`src/rtl/pc_stack_counter.sv`:
```
// pc_stack_counter: parametrised program counter with signed relative branch
// and a hardware return-address stack (call/ret) with full/empty/sticky error.
module pc_stack_counter #(
  parameter int WIDTH = 8,
  parameter int STACK_DEPTH = 4,
  parameter int RESET_VAL = 0,
  localparam int SPW = $clog2(STACK_DEPTH + 1)
) (
  input  logic             clock,
  input  logic             reset,
  input  logic             enable,
  input  logic             inc,
  input  logic             dec,
  input  logic             load,
  input  logic [WIDTH-1:0] load_val,
  input  logic             branch,
  input  logic [WIDTH-1:0] offset,
  input  logic             call,
  input  logic             ret,
  output logic [WIDTH-1:0] pc,
  output logic [SPW-1:0]   sp,
  output logic             stack_full,
  output logic             stack_empty,
  output logic             err
);
  localparam int AW = (STACK_DEPTH > 1) ? $clog2(STACK_DEPTH) : 1;
  logic [WIDTH-1:0] stack [STACK_DEPTH];
  logic [WIDTH-1:0] pc_next, pc_inc;
  logic [SPW-1:0] sp_dec;
  logic do_load, do_call, do_ret, do_br, do_step, do_inc, do_dec, push, pop, fault;
  assign stack_full  = sp == SPW'(STACK_DEPTH);
  assign stack_empty = sp == '0;
  assign pc_inc = pc + 1'b1;
  assign sp_dec = sp - 1'b1;
  // Strict priority: load > call > ret > branch > inc/dec.
  assign do_load = enable & load;
  assign do_call = enable & ~load & call;
  assign do_ret  = enable & ~load & ~call & ret;
  assign do_br   = enable & ~load & ~call & ~ret & branch;
  assign do_step = enable & ~load & ~call & ~ret & ~branch;
  assign do_inc  = do_step & inc & ~dec;
  assign do_dec  = do_step & dec & ~inc;
  assign push  = do_call & ~stack_full;
  assign pop   = do_ret & ~stack_empty;
  assign fault = (do_call & stack_full) | (do_ret & stack_empty);
  always_comb begin
    pc_next = (do_load | push) ? load_val :
              pop    ? stack[sp_dec[AW-1:0]] :
              do_br  ? pc + offset :
              do_inc ? pc_inc :
              do_dec ? pc - 1'b1 : pc;
  end
  always_ff @(posedge clock) begin
    if (reset) begin
      pc  <= WIDTH'(RESET_VAL);
      sp  <= '0;
      err <= 1'b0;
    end else begin
      pc <= pc_next;
      if (push) sp <= sp + 1'b1;
      else if (pop) sp <= sp_dec;
      if (fault) err <= 1'b1;
    end
  end
  always_ff @(posedge clock) begin
    if (push) stack[sp[AW-1:0]] <= pc_inc;
  end
endmodule
```
`config.mk`:
```
export PLATFORM = ihp-sg13g2
export DESIGN_NAME = pc_stack_counter
export DESIGN_NICKNAME = d
export VERILOG_FILES = /design/src/rtl/pc_stack_counter.sv
export SDC_FILE = /design/constraint.sdc
export NUM_CORES = 1
export LEC_CHECK = 0
export BUFFER_PORTS_ARGS = -buffer_cell sg13g2_buf_1
export CORE_MARGIN = 35
export CORE_UTILIZATION = 38
export DETAILED_ROUTE_END_ITERATION = 7
export PLACE_DENSITY = 0.55
export SETUP_SLACK_MARGIN = 0.05
export SLEW_MARGIN = 5
export SYNTH_ARGS = -nofsm -noshare
export SYNTH_HDL_FRONTEND = slang
export SYNTH_SLANG_ARGS = --single-unit
```
`constraint.sdc`:
```
create_clock -name clock -period 1.2 [get_ports clock]
set_input_delay 0.12 -clock clock [delete_from_list [all_inputs] [get_ports clock]]
set_output_delay 0.12 -clock clock [all_outputs]
set_load 0.03 [all_outputs]
```
### Word-level counts from Yosys, hierarchy flattened

Memory sizes are Yosys's and may differ from the RTL's.
Cells that the tools add are included.

| storage, ports and cells | value |
|---|---|
| bits in registers | 12 |
| RAM bits | 32 |
| input port bits | 25 |
| output and inout bits | 14 |
| word-level logic and storage cells | 48 |
| memories kept | 1 |

| operators by class | value |
|---|---|
| $add $sub $neg | 5 |
| equal/unequal tests | 1 |
| mux-type cells | 9 |
| bitwise gates (word level) | 26 |
| reductions and logical operators | 3 |

Memories:

| memory | depth | width | read ports | clocked after Yosys merged registers in | wr ports | RTL line | RTL |
|---|---|---|---|---|---|---|---|
| stack | 4 | 8 | 1 | 0 | 1 | 27 | `logic [WIDTH-1:0] stack [STACK_DEPTH];` |

Operators with widths:

| operator | number |
|---|---|
| two-way mux 8 bit | 5 |
| AND 1 bit | 16 |
| adder 8 x 1 -> 8 bit (second input constant) | 1 |
| adder 8 bit | 1 |
| NOT 1 bit | 8 |
| subtractor 8 x 1 -> 8 bit (second input constant) | 1 |
| two-way mux 3 bit | 2 |
| nonzero test 5 bit | 1 |
| adder 3 x 1 -> 3 bit (second input constant) | 1 |
| equality test 3 bit (second input constant) | 1 |
| logical NOT 3 bit | 1 |
| subtractor 3 x 1 -> 3 bit (second input constant) | 1 |
| two-way mux 1 bit | 2 |
| bitwise OR 1 bit | 2 |
| nonzero test 2 bit | 1 |

### Logic depth before layout (Yosys ltp)

Gate-level depths: netlist of the first run.

| depth | value |
|---|---|
| depth in word-level cells | 12 |
| gate-level depth with buffers | 8 |
| depth with buffers taken out | 6 |

### Least setup slack after synthesis of the first run

No wires, ideal clock.

| timing path | value |
|---|---|
| path type | register to register |
| start | register sp[2] |
| end | register pc[7] |
| library setup time | 0.138 ns |
| data arrival time | 1.288 ns |
| data required time | 1.062 ns |
| slack | -0.226 ns |
| stages on the path, launching flop included | 8 |
| buffers on the path | 1 |
| period minus slack after synthesis | 1.426 ns |
| cell sequence | dfrbpq_1 -> buf_2 -> nor3_2 -> nor4_2 -> nor3_2 -> nand2_1 -> and4_1 -> a221oi_1 |

| on the way | value |
|---|---|
| word-level cells in the longest chain between the ends | 5 |
| elaborated cells on any way between the ends | 10 |
| classes of those cells | 1 x eq/ne; 2 x mux; 5 x bitwise; 2 x reduce/logical |

RTL lines:

| element | RTL line | RTL |
|---|---|---|
| start: declaration | 21 | `output logic [SPW-1:0] sp,` |
| start signal: assignment | 60 | `if (push) sp <= sp + 1'b1;` |
| start signal: assignment | 61 | `else if (pop) sp <= sp_dec;` |
| logical NOT 3 bit * | 32 | `assign stack_empty = sp == '0;` |
| net stack_empty | 23 | `output logic stack_empty,` |
| NOT 1 bit * | 44 | `assign pop = do_ret & ~stack_empty;` |
| AND 1 bit * | 44 |  |
| two-way mux 8 bit | 48 | `pop ? stack[sp_dec[AW-1:0]] :` |
| two-way mux 8 bit | 47 | `pc_next = (do_load \| push) ? load_val :` |
| end signal: assignment | 55 | `pc <= WIDTH'(RESET_VAL);` |
| end signal: assignment | 59 | `pc <= pc_next;` |
| end: declaration | 20 | `output logic [WIDTH-1:0] pc,` |

The timed path passes the listed nets; every way through them passes the cells marked *.
A chain may end at the register's enable or synchronous reset.

### Final worst setup path of the first run

| timing path | value |
|---|---|
| start | register pc[0] |
| end | register pc[6] |

| on the way | value |
|---|---|
| word-level cells in the longest chain between the ends | 6 |
| elaborated cells on any way between the ends | 8 |
| classes of those cells | 3 x add/sub; 5 x mux |

RTL lines:

| element | RTL line | RTL |
|---|---|---|
| subtractor 8 x 1 -> 8 bit | 51 | `do_dec ? pc - 1'b1 : pc;` |
| two-way mux 8 bit | 51 |  |
| two-way mux 8 bit | 50 | `do_inc ? pc_inc :` |
| two-way mux 8 bit * | 49 | `do_br ? pc + offset :` |
| two-way mux 8 bit * | 48 |  |
| two-way mux 8 bit * | 47 |  |

Mark *: on every way between the ends. The rest lies on a longest branch, timed or not. The select of a mux whose other input is x is not followed.

==> results of run 1 <==
==> layout by cell type, fill, tap and decap left out, types with 3 or more instances in the layout <==
master    synthesis  routed
a21oi_1          44      34
buf_2             3      15
nand2_1          20      19
nand2b_1          5       5
buf_1            16     113
xor2_1            5       5
a221oi_1         13      13
o21ai_1          28      28
nor3_2            2       3
nor2_1           45      44
nor2b_1           5       5
nand3_1           9       9
xnor2_1          16      16
mux2_1            8       8
nand4_1           3       3
and2_1           13      12
buf_8             1       5
dfrbpq_2          0       5
mux4_1            8       8
tiehi             1      44
nor4_1            4       3
dfrbpq_1         44      39
a22oi_1           7       7
inv_1            20      24
nor3_1            8       7
a21oi_2           0      10
buf_4             0      11
or2_1             3       3
or3_1             4       4
==> critical path, stage by stage (launching register included) <==
cell and delay [ns]:
dfrbpq_2 0.20, a22oi_1 0.11, o21ai_1 0.11, a221oi_1 0.23, a22oi_1 0.19, xor2_1 0.14, a221oi_1 0.17
==> per-layer routing <==
metal | GRT usage (%) | vias to the layer above | routed length (µm)
Metal5 | 0 | - | 7
Metal1 | - | 1566 | -
Metal4 | 0.0606 | 4 | 459
Metal3 | 7.22 | 80 | 5320
Metal2 | 11.5 | 1284 | 6620
==> worst max-delay path by stage <==
stage | from | to | slack, ns
global route | pc[0]$_SDFFE_PP0P_ | pc[6]$_SDFFE_PP0P_ | -0.20
detailed placement | pc[1]$_SDFFE_PP0P_ | pc[6]$_SDFFE_PP0P_ | -0.09
floorplan | sp[1]$_SDFFE_PP0P_ | pc[5]$_SDFFE_PP0P_ | -0.17
global placement | pc[0]$_SDFFE_PP0P_ | pc[6]$_SDFFE_PP0P_ | -0.03
finish | pc[0]$_SDFFE_PP0P_ | pc[6]$_SDFFE_PP0P_ | -0.09
CTS | pc[0]$_SDFFE_PP0P_ | pc[6]$_SDFFE_PP0P_ | -0.07
==> power by group through the flow <==
stage	Clock, W	Sequential [W]	Combinational (W)
floorplan	0	0.00235	0.000435
global placement	0	0.00235	0.000653
detailed placement	0	0.00235	0.000659
CTS	0.000700	0.00233	0.000684
global route	0.000754	0.00234	0.000800
finish	0.000665	0.00233	0.000722
==> state kept, by name (all words and copies together) (netlist names) <==
name   count
err        1
stack     32
sp         3
pc         8
==> stage by stage <==
stage | cells | setup slack [ns]
floorplan | 389 | -0.168
global placement | 490 | -0.0268
detailed placement | 490 | -0.0890
CTS | 508 | -0.0722
global route | 517 | -0.204
finish | 517 | -0.0882
==> cells by family after synthesis <==
logic type	after synthesis
and+or+nand+nor	130
muxes	16
other	1
buffers and inverters	40
AOI/OAI and AO/OA	94
DFF	44
xor gates and xnor gates	21
==> layout make-up <==
cell class | count | area (µm²) | share of cell area [%]
Inverter | 20 | 109 | 1.61
Clock buffer | 12 | 152 | 2.25
Tie cell | 44 | 319 | 4.71
Timing Repair Buffer | 132 | 1080 | 16.0
Sequential cell | 44 | 2160 | 31.9
Clock inverter | 4 | 21.8 | 0.321
Multi-Input combinational cell | 261 | 2930 | 43.2
==> what timing repair did <==
action | 4_1_cts | 5_1_grt
pin swaps | 7 | 21
endpoints found under the hold margin | 0 | 0
hold buffers | 0 | 0
setup buffers | 2 | 10
resized for setup | 10 | 20
setup endpoints to repair | 8 | 24
==> impl_metrics.json, run 1 <==
{
  "grt_overflow": 0,
  "synth_ff_type": "dfrbpq_1",
  "synthXorXnorAreaFrac_pct": 5.77,
  "io_pins": 39,
  "critical_path_class": "flop to flop",
  "tap_cells": 0,
  "wire_per_inst_um": 24.0,
  "vias": 2934,
  "layout.nets": 537,
  "r2r_slack_ns": -0.09,
  "synth_top_area_share_pct": 40.8,
  "place_congestion": 0.517,
  "synth_compound_area_share_pct": 17.8,
  "worst_pin_slew_ns": 0.279,
  "hold_end": "sp[1]$_SDFFE_PP0P_",
  "synth_largest_area_cell": "dfrbpq_1",
  "drive_above_1_share_pct": 10.6,
  "power_frac_clock_pct": 17.9,
  "r2r_cells": 6,
  "num_rows": 30,
  "worstReg2RegEnd": "pc[6]$_SDFFE_PP0P_",
  "setup_slack_ns": -0.0882,
  "tns_ns": -0.420,
  "cts_max_path_buffers": 2,
  "critPathRequiredTime_ns": 1.29,
  "layout_min_cycle_time_ns": 1.29,
  "place_area_um2": 6370,
  "p_int_w": 0.00288,
  "io_buffers": 38,
  "ir_worst_vdd_uv": 5540,
  "seqPwrFrac_pct": 62.6,
  "max_cap_violations": 0,
  "pwr-share-comb_pct": 19.4,
  "clk_pin_slew_ns": 0.05,
  "yosysWarnings": 1,
  "synthTopCellsByArea": "dfrbpq_1 41%, a21oi_1 7.6%, nor2_1 6.2%",
  "violations": "setup timing",
  "cp-start-kind": "flop",
  "fp.dieArea_um2": 35300,
  "numCtsBuffers": 9,
  "period_share_pct": 107,
  "wirelength_um": 12400,
  "fmax_ghz": 0.776,
  "r2r_start": "pc[0]$_SDFFE_PP0P_",
  "fin_util_pct": 50.8,
  "grt_usage_pct": 4.57,
  "synth_common_cells": "45 x nor2_1, 44 x a21oi_1, 44 x dfrbpq_1, 28 x o21ai_1",
  "core_area_um2": 13300,
  "min_from": "reset",
  "grt_pass1_vias": 2961,
  "syn_area_um2": 5290,
  "synth_mux_area_share_pct": 8.51,
  "p_per_area_nw_per_um2": 548,
  "switchingPower_w": 0.000829,
  "critPathArrivalTime_ns": 1.38,
  "post-dp-hpwl_um": 10100,
  "finalPower_w": 0.00371,
  "grt_start_max_net_pins": 9,
  "ys_seq_elements": 44,
  "cp-end-kind": "flop",
  "slew_headroom_pct": 88.9,
  "clock-skew-final_ns": 0.00744,
  "avgSynthCellArea_um2": 15.3,
  "clkSinkCount": 44,
  "maxSlewViolCount": 0,
  "nFillCells": 809,
  "first_iter_violations": 192,
  "synth_simple_gate_area_share_pct": 21.8,
  "initial_core_util_pct": 39.6,
  "synth_cells": 346,
  "p_leak_nw": 436,
  "fin_area_um2": 6780,
  "grt_pass1_wl_um": 19000,
  "cts_tree": "done",
  "clk_latency_ns": 0.23,
  "die_x_um": 188,
  "die_h_um": 188,
  "ys_types": 33,
  "fanout_violations": 0,
  "holdPathStages": 2,
  "switching_share_pct": 22.3,
  "ant_nets": 0,
  "area_growth_pct": 28.2,
  "firstDrtPassIters": 4,
  "synth_comb_area_leader": "simple AND/OR/NAND/NOR gates",
  "antenna_found_initial": 0,
  "critical_path.max_fanout": 4,
  "yosysSeqAreaShare_pct": 40.8,
  "viasPerCell": 5.68,
  "holdCritPathClass": "primary input to flop",
  "status": "complete, but fails checks",
  "h-tree-depth": 3,
  "fin_hold_ws_ns": 0.0918,
  "hold_violations": 0,
  "setup-violations-final": 10,
  "diodes": 0,
  "cts_root_buffer": "buf_4",
  "synth_most_common_cell": "nor2_1",
  "route.detailed.drc": 0,
  "rsz0062_at_grt": "yes"
}
No activity file was read; power rests on OpenSTA's default activity.
==> run 2, diff against run 1 <==
- SETUP_SLACK_MARGIN: 0.05 -> 0.4
==> run 2 against run 1 <==
- the flow still finishes with violations (setup timing)
- sequential power hardly changed
- global-route usage is 0.36 points higher
- fmax is 2.8% lower
- clock power is 3% higher
- sequential share of layout area is 4.2 points lower
- register-to-register slack worse by 0.04 ns
- sequential cell count stayed put
- count of clock-buffer cells in the layout stayed put
- non-clock buffer count is 7 higher
- routed wire length is 9.9% higher
- critical path depth stayed put
- first-iteration DRC count is 27% lower
==> impl_metrics.json, run 2 (synthesized netlist as in run 1, its figures left out) <==
{
  "status": "complete, but fails checks",
  "violations": "setup timing",
  "fp.dieArea_um2": 35300,
  "cts_root_buffer": "buf_4",
  "power_frac_clock_pct": 17.6,
  "critPathRequiredTime_ns": 1.29,
  "io_pins": 39,
  "initial_core_util_pct": 39.6,
  "critical_path_class": "flop to flop",
  "tap_cells": 0,
  "hold_violations": 0,
  "post-dp-hpwl_um": 10100,
  "layout.nets": 544,
  "metal2Wirelength_um": 7570,
  "clock-skew-final_ns": 0.00720,
  "antenna_found_initial": 0,
  "critPathArrivalTime_ns": 1.41,
  "switchingPower_w": 0.000898,
  "grt_pass1_vias": 2995,
  "place_congestion": 0.494,
  "core_area_um2": 13300,
  "num_rows": 30,
  "cp-start-kind": "flop",
  "io_buffers": 38,
  "fmax_ghz": 0.755,
  "layout_common_cells": "75 x buf_1, 44 x tiehi, 34 x dfrbpq_1",
  "switching_share_pct": 23.1,
  "max_cap_violations": 0,
  "die_h_um": 188,
  "fanout_violations": 0,
  "grt_overflow": 0,
  "grt_start_max_net_pins": 9,
  "worst_pin_slew_ns": 0.315,
  "cts_max_path_buffers": 2,
  "clkSinkCount": 44,
  "numCtsBuffers": 9,
  "place_area_um2": 6480,
  "diodes": 0,
  "first_iter_violations": 140,
  "critical_path.max_fanout": 4,
  "seqPwrFrac_pct": 60.4,
  "period_share_pct": 110,
  "setup-violations-final": 5,
  "vias": 3058,
  "fin_area_um2": 7830,
  "grt_usage_pct": 4.94,
  "p_leak_nw": 407,
  "p_int_w": 0.00298,
  "ir_worst_vdd_uv": 6220,
  "post-place-ws_ns": -0.0827,
  "ant_nets": 0,
  "die_x_um": 188,
  "route.detailed.drc": 0,
  "wirelength_um": 13600,
  "grt_pass1_wl_um": 20300,
  "rsz0062_at_grt": "yes",
  "hold_buffers": 0,
  "h-tree-depth": 3,
  "drive_above_1_share_pct": 28.6,
  "setup_slack_ns": -0.125,
  "cts_tree": "done",
  "slew_headroom_pct": 87.4,
  "area_growth_pct": 48.1,
  "clk_pin_slew_ns": 0.05,
  "p_per_area_nw_per_um2": 496,
  "nFillCells": 729,
  "final_common_cell": "buf_1",
  "holdCritPathClass": "primary input to flop",
  "wire_per_inst_um": 26.0,
  "pwr-share-comb_pct": 22.0,
  "viasPerCell": 5.84,
  "firstDrtPassIters": 4,
  "largest_reg_flops": 32,
  "clk_latency_ns": 0.24,
  "maxSlewViolCount": 0,
  "route.metal3.wl_um": 5450,
  "layout_min_cycle_time_ns": 1.32,
  "wl_metal4_um": 621,
  "cp-end-kind": "flop"
}
run 2: worst paths after layout:
check | from | endpoint | slack (ns) | cells past startpoint
setup reg to reg | pc[1]$_SDFFE_PP0P_ | pc[6]$_SDFFE_PP0P_ | -0.12 | 6
hold reg to reg | err$_SDFFE_PP0P_ | err$_SDFFE_PP0P_ | 0.30 | 2
hold / removal | load_val[3] | pc[3]$_SDFFE_PP0P_ | 0.09 | 3
setup / recovery | pc[1]$_SDFFE_PP0P_ | pc[6]$_SDFFE_PP0P_ | -0.12 | 6
run 2: metrics by stage:
step,power [W],setup TNS [ns],cells,hold slack (ns),util [%]
3_3_place_gp,0.00304,-0.148,481,0.277,48.6
2_1_floorplan,0.00283,-0.805,389,0.261,-
4_1_cts,0.00385,-0.131,513,0.0892,56.9
5_1_grt,0.00405,-0.645,524,0.0959,58.7
3_5_place_dp,0.00305,-0.270,481,0.285,48.6
6_report,0.00388,-0.324,524,0.0942,58.7
run 2: layer usage:
metal,GRT usage [%],up-vias,share of wire [%]
Metal3,7.50,97,40
Metal2,12.7,1376,55
Metal1,-,1585,-
Metal4,0.133,0,4.6
Metal5,0,-,0
run 2: power groups by stage:
stage	sequential [W]	combinational, W	clock, W
after CTS	0.00234	0.000798	0.000709
after global placement	0.00236	0.000680	0
after floorplan	0.00236	0.000477	0
after global routing	0.00236	0.000931	0.000759
after detailed placement	0.00236	0.000687	0
final	0.00234	0.000852	0.000685
run 2: what timing repair did:
action	CTS	global route
endpoints found under the setup margin	54	55
cloned	0	0
pin swaps	30	12
resized for setup	116	33
setup buffers	16	11
run 2: cell type report:
cell class / instances / area (µm²) / share of cell area (%)
Timing Repair Buffer: 139 / 1930 / 24.7
Inverter: 20 / 125 / 1.60
Clock buffer: 12 / 152 / 1.95
Tie cell: 44 / 319 / 4.08
Clock inverter: 4 / 21.8 / 0.278
Multi-Input combinational cell: 261 / 3100 / 39.7
Sequential cell: 44 / 2170 / 27.8
run 2: worst max-delay path: stages, from the launching register on:
cell,delay [ns]
dfrbpq_2,0.19
buf_2,0.09
or4_1,0.26
or3_1,0.21
a221oi_1,0.18
a21oi_1,0.08
a221oi_1,0.16
==> run 3, diff against run 2 <==
- CORE_UTILIZATION: 38 -> 40
- CTS_BUF_LIST: unset -> sg13g2_buf_8 sg13g2_buf_16
- PLACE_DENSITY: 0.55 -> 0.57
==> run 3 against run 2 <==
- the flow still finishes with violations (setup timing)
- sequential power barely moved
- routed wire length decreased by 3.8%
- via count down 0.88%
- sequential share of layout area is 0.28 points higher
- clock power rose by 43%
- first-iteration DRC count is 0.71% higher
==> impl_metrics.json, run 3 (synthesized netlist as in run 1, its figures left out) <==
{
  "io_pins": 39,
  "layout.nets": 549,
  "place_congestion": 0.502,
  "maxSlewViolCount": 0,
  "cp-start-kind": "flop",
  "r2r_start": "pc[1]$_SDFFE_PP0P_",
  "fmax_ghz": 0.777,
  "grt_overflow": 0,
  "setup_slack_ns": -0.0871,
  "h-tree-depth": 3,
  "period_share_pct": 107,
  "finalPower_w": 0.00418,
  "initial_core_util_pct": 42.0,
  "cts_tree": "done",
  "metal2Wirelength_um": 7260,
  "r2r_slack_ns": -0.09,
  "hold_buffers": 0,
  "die_x_um": 185,
  "clk_pin_slew_ns": 0.03,
  "clock-skew-final_ns": 0.00477,
  "layout_common_cells": "82 x buf_1, 44 x tiehi, 35 x dfrbpq_1",
  "critPathRequiredTime_ns": 1.24,
  "crit_chain": "buf_2 > or4_1 > buf_1 > nor4_2 > xnor2_1 > o21ai_1 > and4_1 > a221oi_1",
  "cts_root_buffer": "buf_8",
  "slew_headroom_pct": 86.6,
  "die_h_um": 185,
  "firstDrtPassIters": 4,
  "numCtsBuffers": 9,
  "num_rows": 29,
  "fin_hold_ws_ns": 0.160,
  "tap_cells": 0,
  "p_per_area_nw_per_um2": 539,
  "fp.dieArea_um2": 34200,
  "clk_latency_ns": 0.18,
  "route.detailed.drc": 0,
  "violations": "setup timing",
  "hold_violations": 0,
  "grt_usage_pct": 5.07,
  "final_common_cell": "buf_1",
  "post-dp-hpwl_um": 9920,
  "io_buffers": 38,
  "cp-end-kind": "flop",
  "first_iter_violations": 141,
  "core_area_um2": 12600,
  "instances_no_fill": 529,
  "route.metal3.wl_um": 5350,
  "cp_top_family": "simple AND/OR/NAND/NOR gates",
  "max_cap_violations": 0,
  "setup.worst_path.end": "pc[7]$_SDFFE_PP0P_",
  "wirelength_um": 13100,
  "clkSinkCount": 44,
  "cp_slowest_cell": "or4_1",
  "grt_start_max_net_pins": 9,
  "status": "complete, but fails checks",
  "tns_ns": -0.233,
  "vias": 3031,
  "path_depth": 8,
  "dp_cells": 486,
  "worst_pin_slew_ns": 0.335,
  "critical_path_class": "flop to flop",
  "ant_nets": 0,
  "crit_start": "pc[1]$_SDFFE_PP0P_",
  "grt_pass1_wl_um": 19900,
  "antenna_found_initial": 0,
  "critical_path.max_fanout": 6,
  "ir_worst_vdd_uv": 10700,
  "viasPerCell": 5.73,
  "cts_max_path_buffers": 2,
  "p_leak_nw": 358,
  "critPathArrivalTime_ns": 1.33,
  "slowest_delay_ns": 0.24,
  "wire_per_inst_um": 24.8,
  "holdCritPathClass": "primary input to flop",
  "diodes": 0,
  "wl_metal4_um": 510,
  "fanout_violations": 0,
  "largest_reg_flops": 32,
  "r2r_cells": 8,
  "layout_min_cycle_time_ns": 1.29,
  "maxUsedRoutingLayer": "Metal4",
  "crit_buf_inv": 2,
  "rsz0062_at_grt": "yes",
  "grt_pass1_vias": 3008,
  "setup-violations-final": 4,
  "post-place-ws_ns": -0.0607,
  "area_growth_pct": 46.5,
  "drive_above_1_share_pct": 27.2,
  "worstReg2RegEnd": "pc[7]$_SDFFE_PP0P_"
}
==> run 3: final cells by class <==
cell class | instances | area [µm²]
Inverter | 20 | 112
Clock inverter | 7 | 38.1
Fill cell | 676 | 4830
Tie cell | 44 | 319
Timing Repair Buffer | 144 | 1770
Multi-Input combinational cell | 261 | 3120
Sequential cell | 44 | 2170
Clock buffer | 9 | 212
==> run 3: per-stage QoR <==
step,instance area [µm²],util (%)
final,7740,61.6
after global placement,6530,51.9
after floorplan,5940,-
after CTS,7460,59.3
after detailed placement,6530,51.9
after global routing,7740,61.6
==> run 3: repair_timing <==
| item | CTS | global route |
|---|---|---|
| pin swaps | 29 | 28 |
| setup buffers | 16 | 11 |
| setup endpoints to repair | 51 | 51 |
| gates resized for setup | 87 | 32 |
==> run 3: per-layer routing <==
| metal | vias up | GRT usage [%] |
|---|---|---|
| Metal1 | 1581 | - |
| Metal2 | 1359 | 13.2 |
| Metal3 | 91 | 7.59 |
| Metal4 | 0 | 0.0514 |
| Metal5 | - | 0 |
==> run 3: report_power, final <==
| group | internal (W) | total [W] | switching, W |
|---|---|---|---|
| Clock | 0.000569 | 0.000979 | 0.000410 |
| Sequential | 0.00226 | 0.00235 | 0.0000874 |
| Combinational | 0.000415 | 0.000853 | 0.000438 |
==> run 3: worst min-delay path by stage <==
stage	start	end	slack, ns	cells after the start
after floorplan	load_val[7]	pc[7]$_SDFFE_PP0P_	0.26	2
after global placement	err$_SDFFE_PP0P_	err$_SDFFE_PP0P_	0.28	2
after detailed placement	err$_SDFFE_PP0P_	err$_SDFFE_PP0P_	0.28	2
after CTS	load_val[2]	pc[2]$_SDFFE_PP0P_	0.15	3
after global routing	load_val[7]	pc[7]$_SDFFE_PP0P_	0.16	3
final	load_val[7]	pc[7]$_SDFFE_PP0P_	0.16	3
==> run 3: worst register-to-register path: cells and delay by family, from the launching register on <==
kind	cells	stage delay, ns
and+or+nand+nor	3	0.44
buffers and inverters	2	0.21
DFF	1	0.20
AOI/OAI and AO/OA	2	0.18
xor gates and xnor gates	1	0.12
